[src/rtl/uart_pkg.sv]
// Shared UART definitions: receiver FSM states, baud divisor rounding and
// the mid-bit sample indices used for the three-sample majority vote.
package uart_pkg;

    typedef enum logic [1:0] {
        IDLE,
        START,
        DATA,
        STOP
    } rx_state_t;

    // Clock cycles per oversample tick, rounded to the nearest integer.
    function automatic int unsigned baud_div(input int unsigned clk_freq,
                                             input int unsigned baud_rate,
                                             input int unsigned oversample);
        return (clk_freq + (baud_rate * oversample) / 2) / (baud_rate * oversample);
    endfunction

    // First, centre and last sample index of the mid-bit vote window.
    function automatic int unsigned vote_first(input int unsigned oversample);
        return oversample / 2 - 1;
    endfunction

    function automatic int unsigned vote_mid(input int unsigned oversample);
        return oversample / 2;
    endfunction

    function automatic int unsigned vote_last(input int unsigned oversample);
        return oversample / 2 + 1;
    endfunction

endpackage

[src/rtl/uart_baud_tick.sv]
// Free-running oversample tick generator: one-cycle tick every DIV clocks,
// with a synchronous restart that realigns the phase to an external event.
module uart_baud_tick #(
    parameter int unsigned DIV = 10
) (
    input  logic clk,
    input  logic rst,
    input  logic restart,
    output logic tick
);

    localparam int unsigned CW = (DIV > 1) ? $clog2(DIV) : 1;
    localparam logic [CW-1:0] LAST = CW'(DIV - 1);

    logic [CW-1:0] cnt;

    // Count 0..DIV-1, wrapping; restart forces the count back to zero.
    always_ff @(posedge clk) begin
        if (rst || restart) begin
            cnt <= '0;
        end else if (cnt == LAST) begin
            cnt <= '0;
        end else begin
            cnt <= cnt + 1'b1;
        end
    end

    assign tick = (cnt == LAST) && !restart;

endmodule

[src/rtl/uart_rx.sv]
// 8N1 UART receiver: 16x oversampled, majority-voted bits, one-deep output
// register with ack handshake, sticky framing and overrun flags.
module uart_rx
    import uart_pkg::*;
#(
    parameter int unsigned CLK_FREQ   = 25000000,
    parameter int unsigned BAUD_RATE  = 9600,
    parameter int unsigned OVERSAMPLE = 16
) (
    input  logic       clk,
    input  logic       rst,
    input  logic       rx,
    output logic [7:0] rx_data,
    output logic       rx_valid,
    input  logic       rx_ack,
    output logic       rx_frame_err,
    output logic       rx_overrun,
    input  logic       err_clr
);

    localparam int unsigned DIV = baud_div(CLK_FREQ, BAUD_RATE, OVERSAMPLE);
    localparam int unsigned SW  = $clog2(OVERSAMPLE);
    localparam logic [SW-1:0] S_V0   = SW'(vote_first(OVERSAMPLE));
    localparam logic [SW-1:0] S_V1   = SW'(vote_mid(OVERSAMPLE));
    localparam logic [SW-1:0] S_V2   = SW'(vote_last(OVERSAMPLE));
    localparam logic [SW-1:0] S_LAST = SW'(OVERSAMPLE - 1);

    logic rx_meta, rxs, rxs_d;
    logic tick, restart, vote;
    logic deliver, frame_set;

    rx_state_t state, state_next;
    logic [SW-1:0] s, s_next;
    logic [2:0] bit_idx, bit_idx_next;
    logic [7:0] shift, shift_next;
    logic v0, v0_next, v1, v1_next;

    uart_baud_tick #(
        .DIV(DIV)
    ) u_tick (
        .clk    (clk),
        .rst    (rst),
        .restart(restart),
        .tick   (tick)
    );

    // Two-flop synchronizer plus one delayed copy for falling-edge detection.
    always_ff @(posedge clk) begin
        if (rst) begin
            rx_meta <= 1'b1;
            rxs     <= 1'b1;
            rxs_d   <= 1'b1;
        end else begin
            rx_meta <= rx;
            rxs     <= rx_meta;
            rxs_d   <= rxs;
        end
    end

    assign vote = (v0 & v1) | (v0 & rxs) | (v1 & rxs);

    // FSM and bit datapath registers.
    always_ff @(posedge clk) begin
        if (rst) begin
            state   <= IDLE;
            s       <= '0;
            bit_idx <= '0;
            shift   <= '0;
            v0      <= 1'b0;
            v1      <= 1'b0;
        end else begin
            state   <= state_next;
            s       <= s_next;
            bit_idx <= bit_idx_next;
            shift   <= shift_next;
            v0      <= v0_next;
            v1      <= v1_next;
        end
    end

    // Next-state logic: sample counting, mid-bit vote and frame sequencing.
    always_comb begin
        state_next   = state;
        s_next       = s;
        bit_idx_next = bit_idx;
        shift_next   = shift;
        v0_next      = v0;
        v1_next      = v1;
        restart      = 1'b0;
        deliver      = 1'b0;
        frame_set    = 1'b0;

        if (state != IDLE && tick) begin
            s_next = (s == S_LAST) ? '0 : s + 1'b1;
            if (s == S_V0) v0_next = rxs;
            if (s == S_V1) v1_next = rxs;
        end

        case (state)
            IDLE: begin
                // Only a 1->0 transition starts a frame; a held-low line never retriggers.
                if (rxs_d && !rxs) begin
                    state_next = START;
                    s_next     = '0;
                    restart    = 1'b1;
                end
            end
            START: begin
                if (tick && s == S_V2 && vote) begin
                    state_next = IDLE;
                end else if (tick && s == S_LAST) begin
                    state_next   = DATA;
                    bit_idx_next = '0;
                end
            end
            DATA: begin
                if (tick && s == S_V2) begin
                    shift_next = {vote, shift[7:1]};
                end
                if (tick && s == S_LAST) begin
                    if (bit_idx == 3'd7) begin
                        state_next = STOP;
                    end else begin
                        bit_idx_next = bit_idx + 3'd1;
                    end
                end
            end
            STOP: begin
                // Leave at mid-stop so a back-to-back start edge is not missed.
                if (tick && s == S_V2) begin
                    deliver    = vote;
                    frame_set  = !vote;
                    state_next = IDLE;
                end
            end
            default: state_next = IDLE;
        endcase
    end

    // Output holding register, ack handshake and sticky error flags (set wins over clear).
    always_ff @(posedge clk) begin
        if (rst) begin
            rx_data      <= '0;
            rx_valid     <= 1'b0;
            rx_frame_err <= 1'b0;
            rx_overrun   <= 1'b0;
        end else begin
            if (deliver) begin
                if (!rx_valid || rx_ack) begin
                    rx_data  <= shift;
                    rx_valid <= 1'b1;
                end
            end else if (rx_ack) begin
                rx_valid <= 1'b0;
            end
            rx_frame_err <= frame_set || (rx_frame_err && !err_clr);
            rx_overrun   <= (deliver && rx_valid && !rx_ack) || (rx_overrun && !err_clr);
        end
    end

endmodule

[config.mk]
export PLATFORM = ihp-sg13g2
export DESIGN_NAME = uart_rx
export DESIGN_NICKNAME = d
export VERILOG_FILES = /design/src/rtl/uart_pkg.sv /design/src/rtl/uart_baud_tick.sv /design/src/rtl/uart_rx.sv
export SDC_FILE = /design/constraint.sdc
export NUM_CORES = 1
export LEC_CHECK = 0
export ABC_AREA = 0
export BUFFER_PORTS_ARGS = -buffer_cell sg13g2_buf_2
export CORE_ASPECT_RATIO = 1.5
export CORE_MARGIN = 20
export CORE_UTILIZATION = 50
export CTS_CLUSTER_SIZE = 5
export DETAILED_ROUTE_END_ITERATION = 8
export PLACE_DENSITY = 0.7
export RECOVER_POWER = 25
export SLEW_MARGIN = 30
export SYNTH_ARGS = -nofsm -noshare
export SYNTH_HDL_FRONTEND = slang
export SYNTH_SLANG_ARGS = --single-unit
[constraint.sdc]
create_clock -name clk -period 1.58 [get_ports clk]
set_input_delay 0.158 -clock clk [delete_from_list [all_inputs] [get_ports clk]]
set_output_delay 0.158 -clock clk [all_outputs]
set_load 0.02 [all_outputs]
==> impl_results.md, run 1 <==
* Status: complete, no violations
* Delay of the slowest critical-path stage at 0.31 ns
* Initial core utilization at 52.3%
* Type of the worst setup path: reg -> reg
* Worst Path Max Fanout at 8
* Hold Violations, Final at 0
* Finished Cell Area at 4330 sq um
* Largest net degree at the start of global routing at 9
* Hold Crit Class: in -> reg
* RSZ-0062 raised after global routing: no
* Avg Inst Size Synth at 17.8 sq um
* Full die area at 16100 sq um
* WL final at 5290 um
* Fin crit period at 1.42 ns
* ANT nets after route at 0
* RD Place Congestion at 0.470
* Setup violators final at 0
* Max-fanout violation count at 0
* Crit. End Element: register
* Average wire per standard cell at 18.6 um
* Area contributors post-synth: dfrbpq_1, nor2b_1, nor2_1
* Post-Synthesis Cells at 210
* Register bit total from synthesis at 41
* Post-synth top area share at 53.7%
* # DRC at 0
* DP Area at around 4200 sq um
* Skew final at 0.00755 ns
* Starting DRT DRC Count at 41
* MaxCap Viol Count at 0
* Worst EP arrival at 1.53 ns
* Largest delay contributor family on the critical path: simple AND/OR/NAND/NOR gates
* Final #Nets at 284
* WP buf/inv at 0
* Total grt overflow at 0
* N_diodes at 0
* Most frequent cells in the layout: dfrbpq_1, tiehi, nor2_1
* Die Ht at 146 um
* Die Width at 111 um
* Clock sink count at slightly above 40
* Leakage power at 182 nW
* Gr usage total at slightly below 5%
* Slowest stage cell, crit path: and4_2
* First-pass GRT wire length at 8700 um
* I/O Pins at 16
* Share of layout cells above drive strength 1 at 12.3%
* Root Driver: buf_4
* Post-DP HPWL at between 4000 and 5000 um
* Synth warnings at 1
* Worst skew pair latency at 0.22 ns
* CORE AREA at 7150 sq um
* Initial antenna violation count at 0
* CP required at around 1.7 ns
* DRT Pass-1 Iters at 4
* VDD IR max at approximately 4.2 mV
* Post-route clock period utilization at 90.1%
* CTS tree: built
* Vias in the first global route at 1440
* Crit path cell chain: nor2b_2 -> nand4_1 -> nor3_1 -> and4_2 -> mux2_1
* Syn-to-layout area delta at 15.8%
* Cell Pwr Density at between 400 and 500 nW/um^2
* Main flop type after synthesis: dfrbpq_1
* Drt via density at 5.13
* Filler cell count at 429
* Max Root-Sink Buffers at 2
* Total Power at 1.93 mW
* Site Rows at 27
* Synth Cell Area at roughly 3700 sq um
* Htree depth at 3
* Via count at 1456
* Worst-path clk slew at 0.04 ns
* Worst slew pin tran at between 0.3 and 0.4 ns
* Fmax at approximately 700 MHz
* Post-synthesis cell type count at 33
* Yosys top cell by area: dfrbpq_1
* Final Max Tran Viols at 0
* Register area share after synthesis at 53.7%
* Worst slew margin at 86.2%
* Setup tns final at 0 ns
* PortBufs at 15
* CTS buffer count at 9
* Setup crit start kind: register
* Tap Count at 0
-- through the flow --
stage	utilization (%)	hold WS (ns)	setup slack, ns	cells
after detailed placement	58.4	0.273	0.0816	268
after global placement	58.4	0.269	0.122	268
final	60.6	0.0973	0.156	284
after floorplan	-	0.263	0.373	250
after CTS	60.8	0.0911	0.0686	284
after global routing	60.6	0.0796	0.00644	284
-- synthesized netlist by cell type (all sizes together) (5+ instances only) --
library cell,instances
nor3,6
nand2b,15
a21oi,19
mux2,9
nor2,25
xor2,5
xnor2,6
nand2,17
or2,5
nor2b,22
buf,8
dfrbpq,41
-- registers in the layout, summed over array words and instances, names as in the netlist --
signal,count
bit_idx,3
rx_data,8
rxs_d,1
rx_frame_err,1
rxs,1
v0,1
s,4
v1,1
state,2
rx_meta,1
u_tick.cnt,8
shift,8
rx_valid,1
rx_overrun,1
-- kinds of logic after synthesis --
kind of cell,after synthesis,share of synthesized area (%)
AO/OA/AOI/OAI,26,7.71
XOR/XNOR,11,4.27
buffers and inverters,12,2.81
flip-flops,41,53.7
multiplexers,9,4.36
other,1,0.194
AND/OR/NAND/NOR,110,27.0
-- report_power, final --
group | total (mW) | switching, mW | internal, mW
sequential | 1.41 | 0.00766 | 1.40
clock | 0.467 | 0.244 | 0.223
combinational | 0.0483 | 0.0327 | 0.0156
-- worst paths after layout --
| check | startpoint | to | slack, ns | cells after the start |
|---|---|---|---|---|
| setup reg to reg | u_tick.cnt[5] | rx_data[1] | 0.16 | 5 |
| hold / removal | rx | rx_meta | 0.1 | 2 |
| setup / recovery | u_tick.cnt[5] | rx_data[1] | 0.16 | 5 |
| hold reg to reg | rx_meta | rxs | 0.29 | 1 |
-- metal layers --
| layer | GRT usage, % | wire length [um] | up-vias |
|---|---|---|---|
| Metal1 | - | - | 833 |
| Metal2 | 14.7 | 3320 | 613 |
| Metal3 | 5.96 | 1930 | 10 |
| Metal4 | 0 | 35 | 0 |
| Metal5 | 0 | 0 | - |
-- layout make-up --
| class | count | area [sq um] | share of cell area, % |
|---|---|---|---|
| sequential | 41 | 2010 | 46.4 |
| clock inverter | 7 | 38.1 | 0.879 |
| timing repair buffer | 26 | 214 | 4.94 |
| inverter | 4 | 21.8 | 0.503 |
| tie | 41 | 298 | 6.87 |
| clock buffer | 9 | 131 | 3.02 |
| multi-input combinational | 156 | 1620 | 37.4 |
-- repair_timing --
| item | 4_1_cts | 5_1_grt |
|---|---|---|
| resized for setup | 0 | 1 |
| endpoints found under the setup margin | 0 | 8 |
| setup buffers | 0 | 0 |
| hold buffers | 0 | 0 |
| endpoints found under the hold margin | 0 | 0 |
Power figures use the tool's default switching activity.
==> run 2, diff against run 1 <==
- BUFFER_PORTS_ARGS: -buffer_cell sg13g2_buf_2 -> -buffer_cell sg13g2_buf_4
==> run 2 against run 1 <==
- final area grew 0.29%
- setup slack better by 0.0093 ns
- critical path depth unchanged
- die area did not move
- combinational power up 4%
- via count shrank 1.2%
- critical path type unchanged
- largest power group unchanged
==> impl_results.md, run 2 (synthesis gave the netlist of run 1 again) <==
* Status: complete, no violations
* Fin crit period at 1.41 ns
* Syn-to-layout area delta at 16.1%
* Total Power at 1.92 mW
* Htree depth at 3
* Cell Pwr Density at 443 nW/um^2
* Worst slew margin at 88.2%
* Wire length on Metal3 at 1930 um
* Worst Path Max Fanout at 8
* Max Root-Sink Buffers at 2
* Setup violators final at 0
* Worst EP arrival at 1.52 ns
* PortBufs at 15
* Worst-path clk slew at ~0.040 ns
* RD Place Congestion at around 0.47
* Most frequent cells in the layout: dfrbpq_1, tiehi, nor2_1
* Finished Cell Area at 4350 sq um
* VDD IR max at 3.27 mV
* Share of layout cells above drive strength 1 at 12.4%
* ANT nets after route at 0
* P_int at 1.64 mW
* Via count at 1438
* Gate power share at 2.6%
* Filler cell count at 414
* RSZ-0062 raised after global routing: no
* Delay of the slowest critical-path stage at 0.31 ns
* Die Width at around 110 um
* Max-fanout violation count at 0
* Fmax at ~700 MHz
* NetSw at 279 uW
* # DRC at 0
* Metal4 Wirelength at 56 um
* Starting DRT DRC Count at between 90 and 100
* Sw Share at 14.5%
* Gr usage total at 4.89%
* Multi-input combinational cell area at 1620 sq um
* Average wire per standard cell at between 15 and 20 um
* Final setup margin at roughly 0.17 ns
* Largest net degree at the start of global routing at 9
* Initial core utilization at 52.3%
* Setup crit start kind: register
* Clock power share at 24.0%
* CTS buffer count at 9
* N_diodes at 0
* Highest Signal Layer: Metal4
* Initial antenna violation count at 0
* Biggest regs: rx_data (8), shift (8), u_tick.cnt (8)
* Die Ht at 146 um
* Drt via density at 5.10
* CP required at 1.69 ns
* Placement Setup Slack at 0.128 ns
* Cts hold-fix bufs at 0
* Hold Crit Class: in -> reg
* Worst slew pin tran at 0.296 ns
* Leakage power at 183 nW
* CORE AREA at about 7200 sq um
* Hold Violations, Final at 0
* Root Driver: buf_4
* Crit. End Element: register
* Part of the power in registers at 73.4%
* Type of the worst setup path: reg -> reg
* Crit path cell chain: nor2b_1 -> nand4_1 -> nor3_1 -> and4_2 -> mux2_1
* Reg area at ~2000 sq um
* DRT Pass-1 Iters at 4
* Largest delay contributor family on the critical path: simple AND/OR/NAND/NOR gates
* Cell total after placement at 266
* Total grt overflow at 0
* Post-DP HPWL at 4040 um
* Clock sink count at 41
* Metal2 WL at around 3300 um
* Final #Nets at 282
* First-pass GRT wire length at slightly below 9000 um
* WP buf/inv at 0
* Skew final at between 0.005 and 0.006 ns
* Tap Count at 0
* Final Non-Filler Cells at 282
* CTS tree: built
* Vias in the first global route at 1450
* Worst skew pair latency at 0.23 ns
* WL final at roughly 5300 um
* Full die area at between 15000 and 20000 sq um
* Post-route clock period utilization at between 80% and 90%
* DP Area at 4250 sq um
* I/O Pins at 16
* Final Max Tran Viols at 0
* Setup tns final at 0 ns
* Site Rows at 27
* Slowest stage cell, crit path: and4_2
* MaxCap Viol Count at 0
[run 2: cell type report]
| cell class | instances | share of cell area, % |
|---|---|---|
| flip-flops and latches | 41 | 46.2 |
| multi-input cells | 156 | 37.3 |
| tie cells | 41 | 6.85 |
| repair buffers | 24 | 5.22 |
| clock buffers | 9 | 3.01 |
| clock inverters | 7 | 0.877 |
| inverters | 4 | 0.501 |
[run 2: stage by stage]
step	util (%)	hold slack, ns
6_report	60.8	0.110
5_1_grt	60.8	0.0864
4_1_cts	61.8	0.0696
3_5_place_dp	59.5	0.273
3_3_place_gp	59.5	0.273
2_1_floorplan	-	0.263
[run 2: worst paths after layout]
check	endpoint	cells after the start	slack (ns)	from
setup / recovery	rx_data[7]	5	0.17	u_tick.cnt[1]
hold / removal	rx_meta	2	0.11	rx
setup reg to reg	rx_data[7]	5	0.17	u_tick.cnt[1]
hold reg to reg	rxs	1	0.29	rx_meta
[run 2: repair_timing]
action	in CTS	in global routing
endpoints found under the setup margin	0	2
setup buffers	0	0
resized for setup	0	1
[run 2: power by group through the flow]
| stage | sequential (mW) | clock [mW] | combinational [mW] |
|---|---|---|---|
| after floorplan | 1.43 | 0 | 0.0373 |
| after global placement | 1.43 | 0 | 0.0495 |
| after detailed placement | 1.43 | 0 | 0.0498 |
| after CTS | 1.41 | 0.480 | 0.0501 |
| after global routing | 1.41 | 0.520 | 0.0575 |
| final | 1.41 | 0.461 | 0.0502 |
[run 2: metal layers]
layer	GRT usage (%)	vias to the layer above
Metal5	0	-
Metal4	0	0
Metal3	6.63	14
Metal2	13.9	597
Metal1	-	827
